$ cat config.mk
export PLATFORM = asap7
export DESIGN_NAME = golden_nonce_uart_tx
export DESIGN_NICKNAME = d
export VERILOG_FILES = /design/src/rtl/golden_nonce_uart_tx.sv
export SDC_FILE = /design/constraint.sdc
export NUM_CORES = 1
export LEC_CHECK = 0
export BUFFER_PORTS_ARGS = -buffer_cell BUFx2_ASAP7_75t_R
export CORE_MARGIN = 1
export CORE_UTILIZATION = 50
export CORNER = WC
export DETAILED_ROUTE_END_ITERATION = 6
export GPL_TIMING_DRIVEN = 0
export PLACE_DENSITY = 0.67
export SLEW_MARGIN = 30
export SYNTH_ARGS = -nofsm -noshare
export SYNTH_HDL_FRONTEND = slang
export SYNTH_SLANG_ARGS = --single-unit
$ cat constraint.sdc
# times in ps, capacitances in fF
create_clock -name hash_clk -period 640 [get_ports hash_clk]
set_input_delay 128 -clock hash_clk [delete_from_list [all_inputs] [get_ports hash_clk]]
set_output_delay 128 -clock hash_clk [all_outputs]
set_load 1 [all_outputs]
$ cat src/rtl/golden_nonce_uart_tx.sv
// Golden-nonce reporter: queues nonces from the miner in a small FIFO and
// sends each one to the host as four 8N1 UART bytes, least-significant byte first.
// Back-to-back nonces are sent with no idle bit between them. On the edge that
// ends the final stop bit, a waiting word is popped directly into START.
module golden_nonce_uart_tx #(
    parameter int CLKS_PER_BIT    = 868,
    parameter int FIFO_DEPTH_LOG2 = 2
) (
    input  logic                     hash_clk,
    input  logic                     reset,
    input  logic                     new_golden_ticket,
    input  logic [31:0]              golden_nonce,
    output logic                     uart_tx,
    output logic                     busy,
    output logic                     overflow,
    output logic [FIFO_DEPTH_LOG2:0] fifo_count
);
    localparam int DEPTH = 1 << FIFO_DEPTH_LOG2;
    localparam int PW    = FIFO_DEPTH_LOG2;
    localparam int CW    = (CLKS_PER_BIT > 1) ? $clog2(CLKS_PER_BIT) : 1;

    typedef enum logic [1:0] {S_IDLE, S_START, S_DATA, S_STOP} state_t;

    state_t        r_state, w_state_nx;
    logic [31:0]   r_mem [DEPTH];
    logic [PW-1:0] r_wr_ptr, r_rd_ptr;
    logic [PW:0]   r_count;
    logic          r_ovf;
    logic [31:0]   r_hold, w_hold_nx;
    logic [CW-1:0] r_baud, w_baud_nx;
    logic [2:0]    r_bit, w_bit_nx;
    logic [1:0]    r_byte, w_byte_nx;
    logic          r_tx, w_tx_nx;

    logic          w_baud_done, w_last_stop, w_nonempty, w_full;
    logic          w_pop, w_push, w_drop;
    logic [31:0]   w_head;
    logic [7:0]    w_cur_byte;
    logic [2:0]    w_bit_inc;

    assign w_baud_done = (r_baud == CW'(CLKS_PER_BIT - 1));
    assign w_last_stop = (r_state == S_STOP) && w_baud_done && (r_byte == 2'd3);
    assign w_nonempty  = (r_count != '0);
    assign w_full      = (r_count == (PW+1)'(DEPTH));
    // A word leaves the FIFO either from IDLE or straight out of the last stop bit.
    assign w_pop       = w_nonempty && ((r_state == S_IDLE) || w_last_stop);
    assign w_push      = new_golden_ticket && (!w_full || w_pop);
    assign w_drop      = new_golden_ticket && w_full && !w_pop;
    assign w_head      = r_mem[r_rd_ptr];
    assign w_cur_byte  = 8'(r_hold >> {r_byte, 3'b000});
    assign w_bit_inc   = r_bit + 3'd1;

    assign uart_tx    = r_tx;
    assign busy       = w_nonempty || (r_state != S_IDLE);
    assign overflow   = r_ovf;
    assign fifo_count = r_count;

    // FIFO storage; contents need no reset because the pointers define validity.
    always_ff @(posedge hash_clk) begin
        if (w_push) r_mem[r_wr_ptr] <= golden_nonce;
    end

    // FIFO pointers, occupancy and sticky overflow flag.
    always_ff @(posedge hash_clk) begin
        if (reset) begin
            r_wr_ptr <= '0;
            r_rd_ptr <= '0;
            r_count  <= '0;
            r_ovf    <= 1'b0;
        end else begin
            if (w_push) r_wr_ptr <= r_wr_ptr + PW'(1);
            if (w_pop)  r_rd_ptr <= r_rd_ptr + PW'(1);
            case ({w_push, w_pop})
                2'b10:   r_count <= r_count + (PW+1)'(1);
                2'b01:   r_count <= r_count - (PW+1)'(1);
                default: ;
            endcase
            if (w_drop) r_ovf <= 1'b1;
        end
    end

    // TX state register; uart_tx is registered so the line never glitches.
    always_ff @(posedge hash_clk) begin
        if (reset) begin
            r_state <= S_IDLE;
            r_baud  <= '0;
            r_bit   <= '0;
            r_byte  <= '0;
            r_hold  <= '0;
            r_tx    <= 1'b1;
        end else begin
            r_state <= w_state_nx;
            r_baud  <= w_baud_nx;
            r_bit   <= w_bit_nx;
            r_byte  <= w_byte_nx;
            r_hold  <= w_hold_nx;
            r_tx    <= w_tx_nx;
        end
    end

    // Next-state logic; the line value is computed for the state being entered.
    always_comb begin
        w_state_nx = r_state;
        w_baud_nx  = r_baud + CW'(1);
        w_bit_nx   = r_bit;
        w_byte_nx  = r_byte;
        w_hold_nx  = r_hold;
        w_tx_nx    = r_tx;
        case (r_state)
            S_IDLE: begin
                w_baud_nx = '0;
                w_tx_nx   = 1'b1;
                if (w_pop) begin
                    w_state_nx = S_START;
                    w_hold_nx  = w_head;
                    w_byte_nx  = 2'd0;
                    w_tx_nx    = 1'b0;
                end
            end
            S_START: begin
                if (w_baud_done) begin
                    w_state_nx = S_DATA;
                    w_baud_nx  = '0;
                    w_bit_nx   = 3'd0;
                    w_tx_nx    = w_cur_byte[0];
                end
            end
            S_DATA: begin
                if (w_baud_done) begin
                    w_baud_nx = '0;
                    if (r_bit == 3'd7) begin
                        w_state_nx = S_STOP;
                        w_tx_nx    = 1'b1;
                    end else begin
                        w_bit_nx = w_bit_inc;
                        w_tx_nx  = w_cur_byte[w_bit_inc];
                    end
                end
            end
            S_STOP: begin
                if (w_baud_done) begin
                    w_baud_nx = '0;
                    if (r_byte != 2'd3) begin
                        w_state_nx = S_START;
                        w_byte_nx  = r_byte + 2'd1;
                        w_tx_nx    = 1'b0;
                    end else if (w_pop) begin
                        w_state_nx = S_START;
                        w_hold_nx  = w_head;
                        w_byte_nx  = 2'd0;
                        w_tx_nx    = 1'b0;
                    end else begin
                        w_state_nx = S_IDLE;
                        w_tx_nx    = 1'b1;
                    end
                end
            end
            default: begin
                w_state_nx = S_IDLE;
                w_tx_nx    = 1'b1;
            end
        endcase
    end

endmodule
# Yosys cells after proc, flatten, opt, wreduce, memory -nomap -nowiden
# Memory sizes are Yosys's and may differ from the RTL's. A register that Yosys moved wholly into a read port is not among the register bits.
# Cells that the tools add are included.
dict set report totals {
  mem_count 1
  inputBits 35
  elab_cells 96
  ram_bits 128
  register_bits 58
  output_inout_bits 6
}
dict set report op_classes {
  magnitude_cmp 1
  add_sub_neg 7
  n_reduce_logical 23
  eq_ne 17
  n_shift 1
  mux 36
}
# memory depth word_bits rd rd_clocked_by_memory_dff write_ports line_no
set mem_list {}
lappend mem_list {r_mem 4 32 1 1 1 25} ;# logic [31:0] r_mem [DEPTH];
# op count
set ops {}
lappend ops {{$mux 32} 3}
lappend ops {{$pmux 32 s2} 1}
lappend ops {{$shr 32x5->8} 1}
lappend ops {{$mux 2} 10}
lappend ops {{$pmux 10 s2} 1}
lappend ops {{$ne 2x2->1 const B} 8}
lappend ops {{$pmux 3 s2} 2}
lappend ops {{$mux 1} 11}
lappend ops {{$add 10x1->10 const B} 1}
lappend ops {{$eq 10x10->1 const B} 1}
lappend ops {{$mux 10} 1}
lappend ops {{$mux 3} 3}
lappend ops {{$eq 2x2->1 const B} 4}
lappend ops {{$pmux 2 s4} 1}
lappend ops {{$reduce_bool 2->1} 4}
lappend ops {{$add 2x1->2 const B} 3}
lappend ops {{$add 3x1->3 const B} 2}
lappend ops {{$eq 3x3->1 const B} 2}
lappend ops {{$logic_and 1x1->1} 6}
lappend ops {{$reduce_and 3->1} 2}
lappend ops {{$reduce_and 5->1} 1}
lappend ops {{$eq 2x1->1 const B} 2}
lappend ops {{$lt 3x4->1 const B} 1}
lappend ops {{$pmux 1 s4} 1}
lappend ops {{10 further kinds} 13}

# Depth between registers and ports, before layout
# Gate-level depths: netlist of run 1.
dict set report depth {
  depth_word 9
  ltp_mapped 9
  mapped_depth_nobuf 6
}

# Worst setup path before layout of run 1
# OpenSTA, ideal clock, no wires.
dict set report synth_path {
  kind {register to register}
  start {register r_baud[0]}
  end {memory r_mem[3][10]}
  synth_period_minus_slack_ps 501.7
  arrival_time_ps 473.4
  required_ps 611.7
  path_stages_with_launch 9
  setup_slack_ps 138.3
  setup_time_ps 28.3
  path_buffers 2
  path_cell_list {DFFHQNx1 -> OR2x2 -> OR5x1 -> OA31x2 -> OR4x1 -> BUFx6f -> BUFx6f -> NAND2x1 -> OA21x2}
}
dict set report synth_between {
  elab_chain_cells 9
}
# item line_no
set synth_lines {}
lappend synth_lines {{start, declared} 30} ;# logic [CW-1:0] r_baud, w_baud_nx;
lappend synth_lines {{start signal, assigned} 93} ;# r_baud <= w_baud_nx;
lappend synth_lines {{$eq 10x10->1} 41} ;# assign w_baud_done = (r_baud == CW'(CLKS_PER_BIT - 1));
lappend synth_lines {{$logic_and 1x1->1 (2 in series)} 42} ;# assign w_last_stop = (r_state == S_STOP) && w_baud_done && (r_byte == 2'd3);
lappend synth_lines {{$logic_or 1x1->1} 46} ;# assign w_pop = w_nonempty && ((r_state == S_IDLE) || w_last_stop);
lappend synth_lines {{$logic_and 1x1->1} 46}
lappend synth_lines {{$logic_or 1x1->1} 47} ;# assign w_push = new_golden_ticket && (!w_full || w_pop);
lappend synth_lines {{$logic_and 1x1->1} 47}
lappend synth_lines {{$mux 1} 60} ;# if (w_push) r_mem[r_wr_ptr] <= golden_nonce;
lappend synth_lines {{$mux 1 (not written as such)} 60}
lappend synth_lines {{end, declared} 25}
# Every way passes these cells.

# Final worst setup path of run 1
dict set report layout_path {
  start {register r_baud[0]}
  end {memory r_mem[3][20]}
}
# The elaborated chain is that of the path after synthesis.

==> results.py, run 1 <==
metrics = {
    "status": {
        "status": "finished, final reports clean",
    },
    "clock_network": {
        "path_clk_slew_ps": 29,
        "cts_setup_buffers": 0,
        "cts_resized": 0,
        "cts_tree": "done",
        "cts_root_buf": "BUFx4",
        "clock_path_buffers": 2,
        "postCtsHoldBufs": 0,
        "htreeDepth": 4,
        "clock-sinks": 188,
        "numCtsBuffers": 17,
        "clk_latency_ps": 130,
    },
    "finish": {
        "area_delta_synth_final_pct": 10.3,
        "instances_no_fill": 1219,
        "drive_gt1_share_pct": 28.9,
        "antenna_cells": 0,
        "design_area_sq_um": 141,
        "finalNetCount": 1126,
    },
    "sta": {
        "min_period_ps": 551,
        "maxSlewHeadroom_pct": 67.3,
        "whs_ps": 25.8,
        "clock-skew-final_ps": 10.4,
        "fmax_mhz": 1820,
        "drv_slew": 0,
        "setup_viol": 0,
        "rsz0062_at_grt": "false",
        "setup_tns_ps": 0,
        "finalCritPeriodShare_pct": 86.1,
        "final_hold_viol_count": 0,
        "worst_pin_slew_ps": 105,
    },
    "synth": {
        "syn_area_per_cell_sq_um": 0.124,
        "synth_comb_area_leader": "simple AND/OR/NAND/NOR gates",
        "yosysTopAreaCellShare_pct": 42.8,
        "synth-xor-area-share_pct": 0.626,
        "ys_seq_area_share_pct": 42.8,
        "synth.ff_latch_count": 188,
        "ys.flop_type": "DFFHQNx1",
        "synth-compound-area-share_pct": 23.1,
        "yosysWarnings": 1,
        "syn-num-nets": 1067,
        "yosysMostFrequentCell": "DFFHQNx1",
        "synth_area_leaders": "DFFHQNx1 (43%), AO21x1 (10%), NAND2x1 (8.5%), NOR2x1 (8.3%), OA211x2 (7.3%)",
        "yosys.area.top_type": "DFFHQNx1",
        "synth_cell_type_count": 28,
        "synthCells": 1032,
        "synthArstFlopShare_pct": 0,
        "synth_commonest_cells": "DFFHQNx1 (188), AO21x1 (153), NAND2x1 (125), NOR2x1 (122), INVx1 (103)",
        "yosys.area_share.simple_pct": 24.6,
        "synth_area_sq_um": 128,
        "synthAdderAreaFrac_pct": 0,
    },
    "power": {
        "netSwitchingFraction_pct": 31.4,
        "pwr-share-clk_pct": 20.6,
        "p_seq_share_pct": 43.4,
        "power.total_mw": 1.17,
        "leakage_nw": 1680,
        "p_switching_mw": 0.368,
        "p_comb_share_pct": 36.0,
        "powerDensity_nw_per_um2": 8300,
        "vdd_drop_max_mv": 3.09,
        "p_int_mw": 0.803,
    },
    "placement": {
        "io_buffers": 40,
        "placedCellCount": 1188,
        "hpwl_um": 1890,
        "gp_congestion": 0.573,
        "place_area_sq_um": 134,
    },
    "min_path": {
        "hp-class": "in2reg",
    },
    "setup_path": {
        "worstPathArrival_ps": 657,
        "end_kind": "flip-flop",
        "critPathBufInv": 2,
        "cp_common_cell": "BUFx6f",
        "worstPathMaxFanout": 10,
        "cpLargestDelayFamily": "simple AND/OR/NAND/NOR gates",
        "cp_slowest_stage_delay_ps": 109,
        "slowest_stage": "DFFHQNx1",
        "cp-start-kind": "flip-flop",
        "cp.required_ps": 746,
        "critPathKind": "reg2reg",
        "path_cells": "OR2x2, OR5x1, OA31x2, OR4x1, BUFx6f, BUFx6f, NAND2x1, OA21x2",
    },
    "floorplanning": {
        "fp.coreArea_sq_um": 249,
        "fp.dieH_um": 18.0,
        "row_count": 58,
        "die_w_um": 18.0,
        "initial_utilization_pct": 51.4,
        "dieArea_sq_um": 324,
        "num_io_pins": 41,
    },
    "detailed_routing": {
        "num_vias": 8682,
        "dr_wl_m3_um": 1310,
        "wl_um": 2670,
        "wl_per_cell_um": 2.19,
        "drt_iter0_drc": 145,
        "drtAntennaViolNets": 0,
        "firstDrtPassIters": 4,
        "wl_m4_um": 194,
        "drt-m2-wl_um": 1120,
        "vias_per_cell": 7.12,
        "drc": 0,
        "top_layer": "M5",
    },
    "global_route": {
        "gr-total-overflow": 0,
        "track_usage_pct": 10.0,
        "grt_max_degree": 19,
        "grt_pass1_vias": 7796,
        "grt_pass1_wl_um": 4030,
    },
    "job": {
        "max_cap_viol_count": 0,
    },
}
-- cell families (layout without fill, tap and decap cells) --
kind of cell | count (synthesis) | after routing
AND/OR/NAND/NOR | 356 | 356
buffers and inverters | 190 | 261
flip-flops | 188 | 188
AO/OA/AOI/OAI | 293 | 293
XOR/XNOR | 5 | 5
-- registers in the layout, indices dropped and copies added (netlist names), named ones only --
name,flops
r_mem,128
r_hold,32
r_baud,10
fifo_count,3
r_bit,3
r_byte,2
r_rd_ptr,2
r_state,2
r_wr_ptr,2
overflow,1
uart_tx,1
-- path summary, 6_finish.rpt --
kind                            slack, ps  cells past startpoint   startpoint             to
worst max-delay path                   89                      8    r_baud[0]   r_mem[3][20]
worst min-delay path                   26                      2        reset  fifo_count[2]
worst max register to register         89                      8    r_baud[0]   r_mem[3][20]
worst min register to register         95                      2  r_rd_ptr[0]      flip-flop
-- power groups by stage --
stage                     registers (mW)  logic (mW)  clock network, mW
after floorplan                    0.512       0.363                  0
after detailed placement           0.519       0.420                  0
after global routing               0.515       0.444              0.251
after global placement             0.519       0.419                  0
after CTS                          0.510       0.422              0.243
final                              0.509       0.423              0.241
-- metal layers --
layer	up-vias	track usage, %
M1	3522	-
M2	4723	23.8
M3	390	20.7
M4	47	2.47
M5	0	1.59
M6	0	0
M7	-	0
-- metrics by stage --
step	util (%)	setup WS, ps
6_report	56.7	89.2
5_1_grt	56.7	71.1
4_1_cts	56.7	92.9
3_5_place_dp	53.9	101
3_3_place_gp	53.9	100
2_1_floorplan	-	138
-- final cells by class --
cell class / count / area [sq um]
fillers: 1376 / 108
multi-input cells: 654 / 62.0
flip-flops and latches: 188 / 54.8
plain buffers: 87 / 6.81
inverters: 103 / 4.51
clock buffers: 20 / 4.45
well taps: 116 / 3.38
repair buffers: 40 / 2.92
clock inverters: 11 / 2.51
-- cells in the final DEF (no fill, tap or decap), types with 2 or more instances in the layout --
cell type     synthesis  layout
OA211x2              80      80
AO21x1              153     153
BUFx24                0       2
OR4x1                 8       8
XOR2x2                3       3
OR5x1                 2       2
INVx1               103     103
BUFx10                0      17
OA31x2                4       4
INVx5                 0       3
OAI21x1               2       2
NOR2x1              122     122
OA21x2               47      47
OR2x2                 6       6
AND2x2               18      18
CKINVDCx8             0       2
BUFx2                69     109
BUFx6f                3       3
XNOR2x2               2       2
CKINVDCx6p67          0       2
AND3x1               36      36
AO32x1                2       2
DFFHQNx1            188     188
AND4x1                8       8
NAND2x1             125     125
OR3x1                29      29
AOI21x1               3       3
BUFx3                14      14
Power figures use the tool's default switching activity.
==> inputs of run 2 (changes only) <==
--- a/config.mk
+++ b/config.mk
@@ -5,6 +5,7 @@
 export SDC_FILE = /design/constraint.sdc
 export NUM_CORES = 1
 export LEC_CHECK = 0
+export ABC_AREA = 1
 export BUFFER_PORTS_ARGS = -buffer_cell BUFx2_ASAP7_75t_R
 export CORE_MARGIN = 1
 export CORE_UTILIZATION = 50
==> run 2 against run 1 <==
Die area fell by 0.14%. Routed wire length shrank 5.9%. Via count is 3.8% lower. Cell area decreased by 0.16%. Final cell count shrank 4.2%. Critical endpoint is now r_mem[0][16]. Critical path depth up 2. Sequential power grew 8.1%. Flip-flop and latch count is the same. Setup slack lost 55 ps. Synthesized cell count down 4.9%.
==> results.py, run 2 <==
metrics = {
    "synth": {
        "yosys.area.top_type": "DFFHQNx1",
        "ys_seq_area_share_pct": 42.9,
        "synthCells": 981,
        "syn-num-nets": 1016,
        "synth_area_leaders": "DFFHQNx1 (43%), NAND2x1 (19%), OA21x2 (11%), BUFx2 (4.6%), AOI21x1 (3.4%)",
        "yosysTopAreaCellShare_pct": 42.9,
        "synth.ff_latch_count": 188,
        "synth_commonest_cells": "NAND2x1 (279), DFFHQNx1 (188), OA21x2 (141), BUFx2 (81), AO21x1 (43)",
        "ys.flop_type": "DFFHQNx1",
        "syn_area_per_cell_sq_um": 0.130,
        "synthArstFlopShare_pct": 0,
        "synth_area_sq_um": 128,
        "synth_cell_type_count": 28,
        "yosysMostFrequentCell": "NAND2x1",
        "yosysWarnings": 1,
    },
    "sta": {
        "final_hold_viol_count": 0,
        "min_period_ps": 606,
        "setup_tns_ps": 0,
        "whs_ps": 37.9,
        "worst_pin_slew_ps": 118,
        "clock-skew-final_ps": 11.6,
        "setup_viol": 0,
        "fmax_mhz": 1650,
        "drv_slew": 0,
        "maxSlewHeadroom_pct": 63.0,
        "rsz0062_at_grt": "false",
        "finalCritPeriodShare_pct": 94.7,
    },
    "global_route": {
        "grt_max_degree": 20,
        "grt_pass1_vias": 7571,
        "grt_pass1_wl_um": 3870,
        "track_usage_pct": 9.47,
        "gr-total-overflow": 0,
    },
    "finish": {
        "antenna_cells": 0,
        "instances_no_fill": 1168,
        "fin_util_pct": 56.6,
        "largest_reg_flops": 128,
        "mostFrequentLayoutCell": "NAND2x1",
        "finalNetCount": 1075,
        "final_cell_mix": "NAND2x1 (279), DFFHQNx1 (188), OA21x2 (141), BUFx2 (121), AO21x1 (43)",
        "drive_gt1_share_pct": 35.2,
        "top_regs": "r_mem (128), r_hold (32), r_baud (10)",
        "regMostFlops": "r_mem",
        "area_delta_synth_final_pct": 10.3,
    },
    "floorplanning": {
        "fp.dieH_um": 18.0,
        "initial_utilization_pct": 51.3,
        "dieArea_sq_um": 324,
        "num_io_pins": 41,
        "die_w_um": 18.0,
        "fp.coreArea_sq_um": 249,
        "row_count": 58,
    },
    "clock_network": {
        "numCtsBuffers": 17,
        "htreeDepth": 4,
        "clock-sinks": 188,
        "postCtsHoldBufs": 0,
        "cts_tree": "done",
        "cts_setup_buffers": 0,
        "cts_root_buf": "BUFx4",
        "clk_latency_ps": 130,
        "clock_path_buffers": 2,
        "cts_resized": 0,
        "path_clk_slew_ps": 32,
    },
    "setup_path": {
        "end_kind": "flip-flop",
        "path_cells": "NAND2x1, NAND2x1, NAND2x1, AOI21x1, OAI21x1, NOR2x2, NAND2x1, BUFx6f, BUFx3, OA21x2",
        "cp_slowest_stage_delay_ps": 105,
        "worstPathArrival_ps": 710,
        "critPathKind": "reg2reg",
        "cp-start-kind": "flip-flop",
        "worstPathMaxFanout": 10,
        "cp.required_ps": 744,
        "cpLargestDelayFamily": "simple AND/OR/NAND/NOR gates",
        "cp_common_cell": "NAND2x1",
        "critPathBufInv": 2,
        "r2r_slack_ps": 34,
        "slowest_stage": "DFFHQNx1",
    },
    "power": {
        "power.total_mw": 1.26,
        "powerDensity_nw_per_um2": 8930,
        "vdd_drop_max_mv": 3.36,
        "leakage_nw": 1630,
    },
    "detailed_routing": {
        "drtAntennaViolNets": 0,
        "num_vias": 8353,
        "drc": 0,
        "wl_um": 2510,
        "firstDrtPassIters": 3,
        "drt_iter0_drc": 132,
        "wl_per_cell_um": 2.15,
        "vias_per_cell": 7.15,
    },
    "placement": {
        "gp_congestion": 0.585,
        "placedCellCount": 1137,
        "hpwl_um": 1740,
        "io_buffers": 40,
    },
    "job": {
        "max_cap_viol_count": 0,
    },
    "status": {
        "status": "finished, final reports clean",
    },
    "min_path": {
        "hp-class": "in2reg",
    },
}
## run 2: cell types whose count changed in the layout (fill, tap and decap cells not counted), sizes merged, moves of 9 or more
cell / change
AOI21: +34
BUF: +9
OA211: -43
AND3: -16
OA21: +94
NAND2: +157
INV: -60
OR3: -25
NOR2: -101
AO21: -110
AO32: +30
## run 2: logic make-up after synthesis
group,after synthesis,share of synthesized area (%)
flops,188,42.9
buf+inv,141,7.55
simple gates,350,24.5
xor+xnor,3,0.376
compound gates,299,24.7
## run 2: worst paths after layout
kind                                 startpoint      endpoint  cells after the start
worst max register to register       r_state[1]  r_mem[0][16]                     10
worst min-delay path            golden_nonce[3]   r_mem[1][3]                      2
worst max-delay path                 r_state[1]  r_mem[0][16]                     10
worst min register to register      r_mem[0][1]   r_mem[0][1]                      2
## run 2: area by class of cell
type                    count  area, sq um
fillers                  1362          108
multi-input cells         652         63.5
flip-flops and latches    188         54.8
plain buffers              98         7.71
clock buffers              18         3.81
well taps                 116         3.38
clock inverters            13         3.12
repair buffers             40         2.92
inverters                  43         1.94
## run 2: routing by layer
metal	GRT usage [%]	up-vias	wire [um]
M1	-	3369	-
M2	23.6	4663	1090
M3	19.0	282	1220
M4	1.87	39	161
M5	1.69	0	35
M6	0	0	0
M7	0	-	0
## run 2: where the power goes
group | leakage [nW] | internal, mW | switching, mW
Clock | 110 | 0.112 | 0.117
Sequential | 578 | 0.466 | 0.0831
Combinational | 938 | 0.256 | 0.224
## run 2: per-stage QoR
step           setup WS, ps  area, sq um
6_report               33.9          141
5_1_grt                9.55          141
4_1_cts                27.9          141
3_5_place_dp           32.7          134
3_3_place_gp           37.1          134
2_1_floorplan           116          128
## run 2: worst register-to-register path: stages (launching register included)
cell and delay, ps:
DFFHQNx1 105, NAND2x1 61, NAND2x1 36, NAND2x1 35
AOI21x1 26, OAI21x1 66, NOR2x2 68, NAND2x1 47
BUFx6f 44, BUFx3 51, OA21x2 45
==> inputs of run 3 (changes only) <==
--- a/config.mk
+++ b/config.mk
@@ -12,7 +12,7 @@
 export CORNER = WC
 export DETAILED_ROUTE_END_ITERATION = 6
 export GPL_TIMING_DRIVEN = 0
-export PLACE_DENSITY = 0.67
+export PLACE_DENSITY = 0.7
 export SLEW_MARGIN = 30
 export SYNTH_ARGS = -nofsm -noshare
 export SYNTH_HDL_FRONTEND = slang
==> constraint.sdc (replaced) <==
# times in ps, capacitances in fF
create_clock -name hash_clk -period 540 [get_ports hash_clk]
set_input_delay 108 -clock hash_clk [delete_from_list [all_inputs] [get_ports hash_clk]]
set_output_delay 108 -clock hash_clk [all_outputs]
set_load 1 [all_outputs]
==> run 3 against run 2 <==
Highest routed layer unchanged. Hold slack worse by 20 ps. Sequential share of layout area down 1.2 points. Combinational power up 22%. Sequential power up 19%. Core utilization up 1.8 points. Via count up 3.0%. Largest cell class unchanged.
==> results.py, run 3 (synthesis gave the netlist of run 2 again) <==
metrics = {
    "finish": {
        "fin_util_pct": 58.4,
        "area_delta_synth_final_pct": 13.8,
        "regMostFlops": "r_mem",
        "top_regs": "r_mem (128), r_hold (32), r_baud (10)",
        "final_cell_mix": "NAND2x1 (277), DFFHQNx1 (188), OA21x2 (141), BUFx2 (134), AO21x1 (43)",
        "finalNetCount": 1105,
        "instances_no_fill": 1199,
        "largest_reg_flops": 128,
        "mostFrequentLayoutCell": "NAND2x1",
        "antenna_cells": 0,
        "drive_gt1_share_pct": 37.4,
    },
    "sta": {
        "finalCritPeriodShare_pct": 98.5,
        "setup_viol": 0,
        "setup_tns_ps": 0,
        "min_period_ps": 532,
        "rsz0062_at_grt": "true",
        "worst_pin_slew_ps": 113,
        "clock-skew-final_ps": 10.1,
        "drv_slew": 0,
        "final_hold_viol_count": 0,
        "fin_ws_ps": 7.96,
        "maxSlewHeadroom_pct": 64.5,
        "fmax_mhz": 1880,
    },
    "detailed_routing": {
        "vias_per_cell": 7.18,
        "drtAntennaViolNets": 0,
        "wl_per_cell_um": 2.12,
        "drt_iter0_drc": 128,
        "dr_wl_m3_um": 1260,
        "num_vias": 8606,
        "firstDrtPassIters": 3,
        "wl_m4_um": 201,
        "top_layer": "M5",
        "drt-m2-wl_um": 1030,
        "wl_um": 2540,
        "drc": 0,
    },
    "power": {
        "powerDensity_nw_per_um2": 10300,
        "vdd_drop_max_mv": 3.88,
        "leakage_nw": 1730,
    },
    "placement": {
        "gp_congestion": 0.573,
        "post-place-ws_ps": -63.9,
        "hpwl_um": 1720,
        "io_buffers": 40,
        "placedCellCount": 1137,
    },
    "floorplanning": {
        "dieArea_sq_um": 324,
        "initial_utilization_pct": 51.3,
        "row_count": 58,
        "num_io_pins": 41,
        "fp.dieH_um": 18.0,
        "die_w_um": 18.0,
        "fp.coreArea_sq_um": 249,
    },
    "clock_network": {
        "clk_latency_ps": 130,
        "clock-sinks": 188,
        "cts_root_buf": "BUFx4",
        "clock_path_buffers": 2,
        "htreeDepth": 4,
        "numCtsBuffers": 17,
        "path_clk_slew_ps": 32,
        "cts_tree": "done",
    },
    "global_route": {
        "grt_pass1_wl_um": 3820,
        "track_usage_pct": 9.30,
        "grt_pass1_vias": 7590,
        "gr-total-overflow": 0,
        "grt_max_degree": 20,
    },
    "setup_path": {
        "worstPathMaxFanout": 10,
        "timing.rr.start": "r_state[1]",
        "r2r_cells": 12,
        "path_cells": "INVx2, NAND2x2, NOR2x1, INVx2, NAND2x1, AOI21x1, OAI21x1, NOR2x2, NAND2x2, BUFx6f, BUFx6f, OA21x2",
        "critPathKind": "reg2reg",
        "worstPathArrival_ps": 638,
        "cp.required_ps": 646,
        "slowest_stage": "DFFHQNx1",
        "r2r_slack_ps": 8,
        "cp-start-kind": "flip-flop",
        "cp_slowest_stage_delay_ps": 104,
        "rr_endpoint": "r_mem[3][29]",
        "endpoint": "r_mem[3][29]",
        "crit_start": "r_state[1]",
        "end_kind": "flip-flop",
    },
    "min_path": {
        "whs_path_depth": 2,
        "hp-class": "in2reg",
    },
    "job": {
        "max_cap_viol_count": 0,
    },
    "status": {
        "status": "finished, final reports clean",
    },
}
-- run 3: metrics by stage --
| step | instance area (sq um) | power [mW] | hold WS (ps) |
|---|---|---|---|
| after floorplan | 128 | 1.15 | 94.4 |
| after CTS | 142 | 1.49 | 17.0 |
| after global placement | 134 | 1.23 | 96.4 |
| after detailed placement | 134 | 1.23 | 96.3 |
| after global routing | 146 | 1.55 | 11.3 |
| final | 146 | 1.50 | 17.5 |
-- run 3: worst min-delay path by stage --
stage	start	end
3_5_place_dp	r_mem[0][6]	r_mem[0][6]
6_report	golden_nonce[3]	r_mem[2][3]
4_1_cts	golden_nonce[3]	r_mem[2][3]
2_1_floorplan	r_mem[0][6]	r_mem[0][6]
5_1_grt	golden_nonce[3]	r_mem[2][3]
3_3_place_gp	r_mem[0][6]	r_mem[0][6]
-- run 3: layout make-up --
type | instances | area (sq um)
fill | 1311 | 104
multi-input combinational | 653 | 63.8
clock buffer | 18 | 3.44
inverter | 43 | 1.95
buffer | 98 | 9.59
clock inverter | 14 | 3.32
timing repair buffer | 69 | 5.29
sequential | 188 | 54.8
tap | 116 | 3.38
-- run 3: critical path, delay by kind of cell (launching register included) --
kind                   cells  cell delay [ps]
AO/OA/AOI/OAI              3              121
flip-flops                 1              104
AND/OR/NAND/NOR            5              158
buffers and inverters      4              121
-- run 3: repair_timing --
| action | in CTS | in global routing |
|---|---|---|
| hold buffers | 0 | 0 |
| pin swaps | 5 | 16 |
| setup buffers | 11 | 14 |
| endpoints found under the setup margin | 130 | 134 |
| gates cloned | 0 | 6 |
| resized for setup | 13 | 54 |
-- run 3: metal layers --
layer  GRT usage (%)  vias to the layer above
M1                 -                     3431
M2              22.2                     4741
M3              19.2                      383
M4              2.14                       51
M5              1.61                        0
M6                 0                        0
M7                 0                        -
-- run 3: power by group --
| group | total, mW | internal [mW] | switching, mW |
|---|---|---|---|
| Sequential | 0.652 | 0.552 | 0.0986 |
| Combinational | 0.588 | 0.316 | 0.271 |
| Clock | 0.261 | 0.121 | 0.140 |
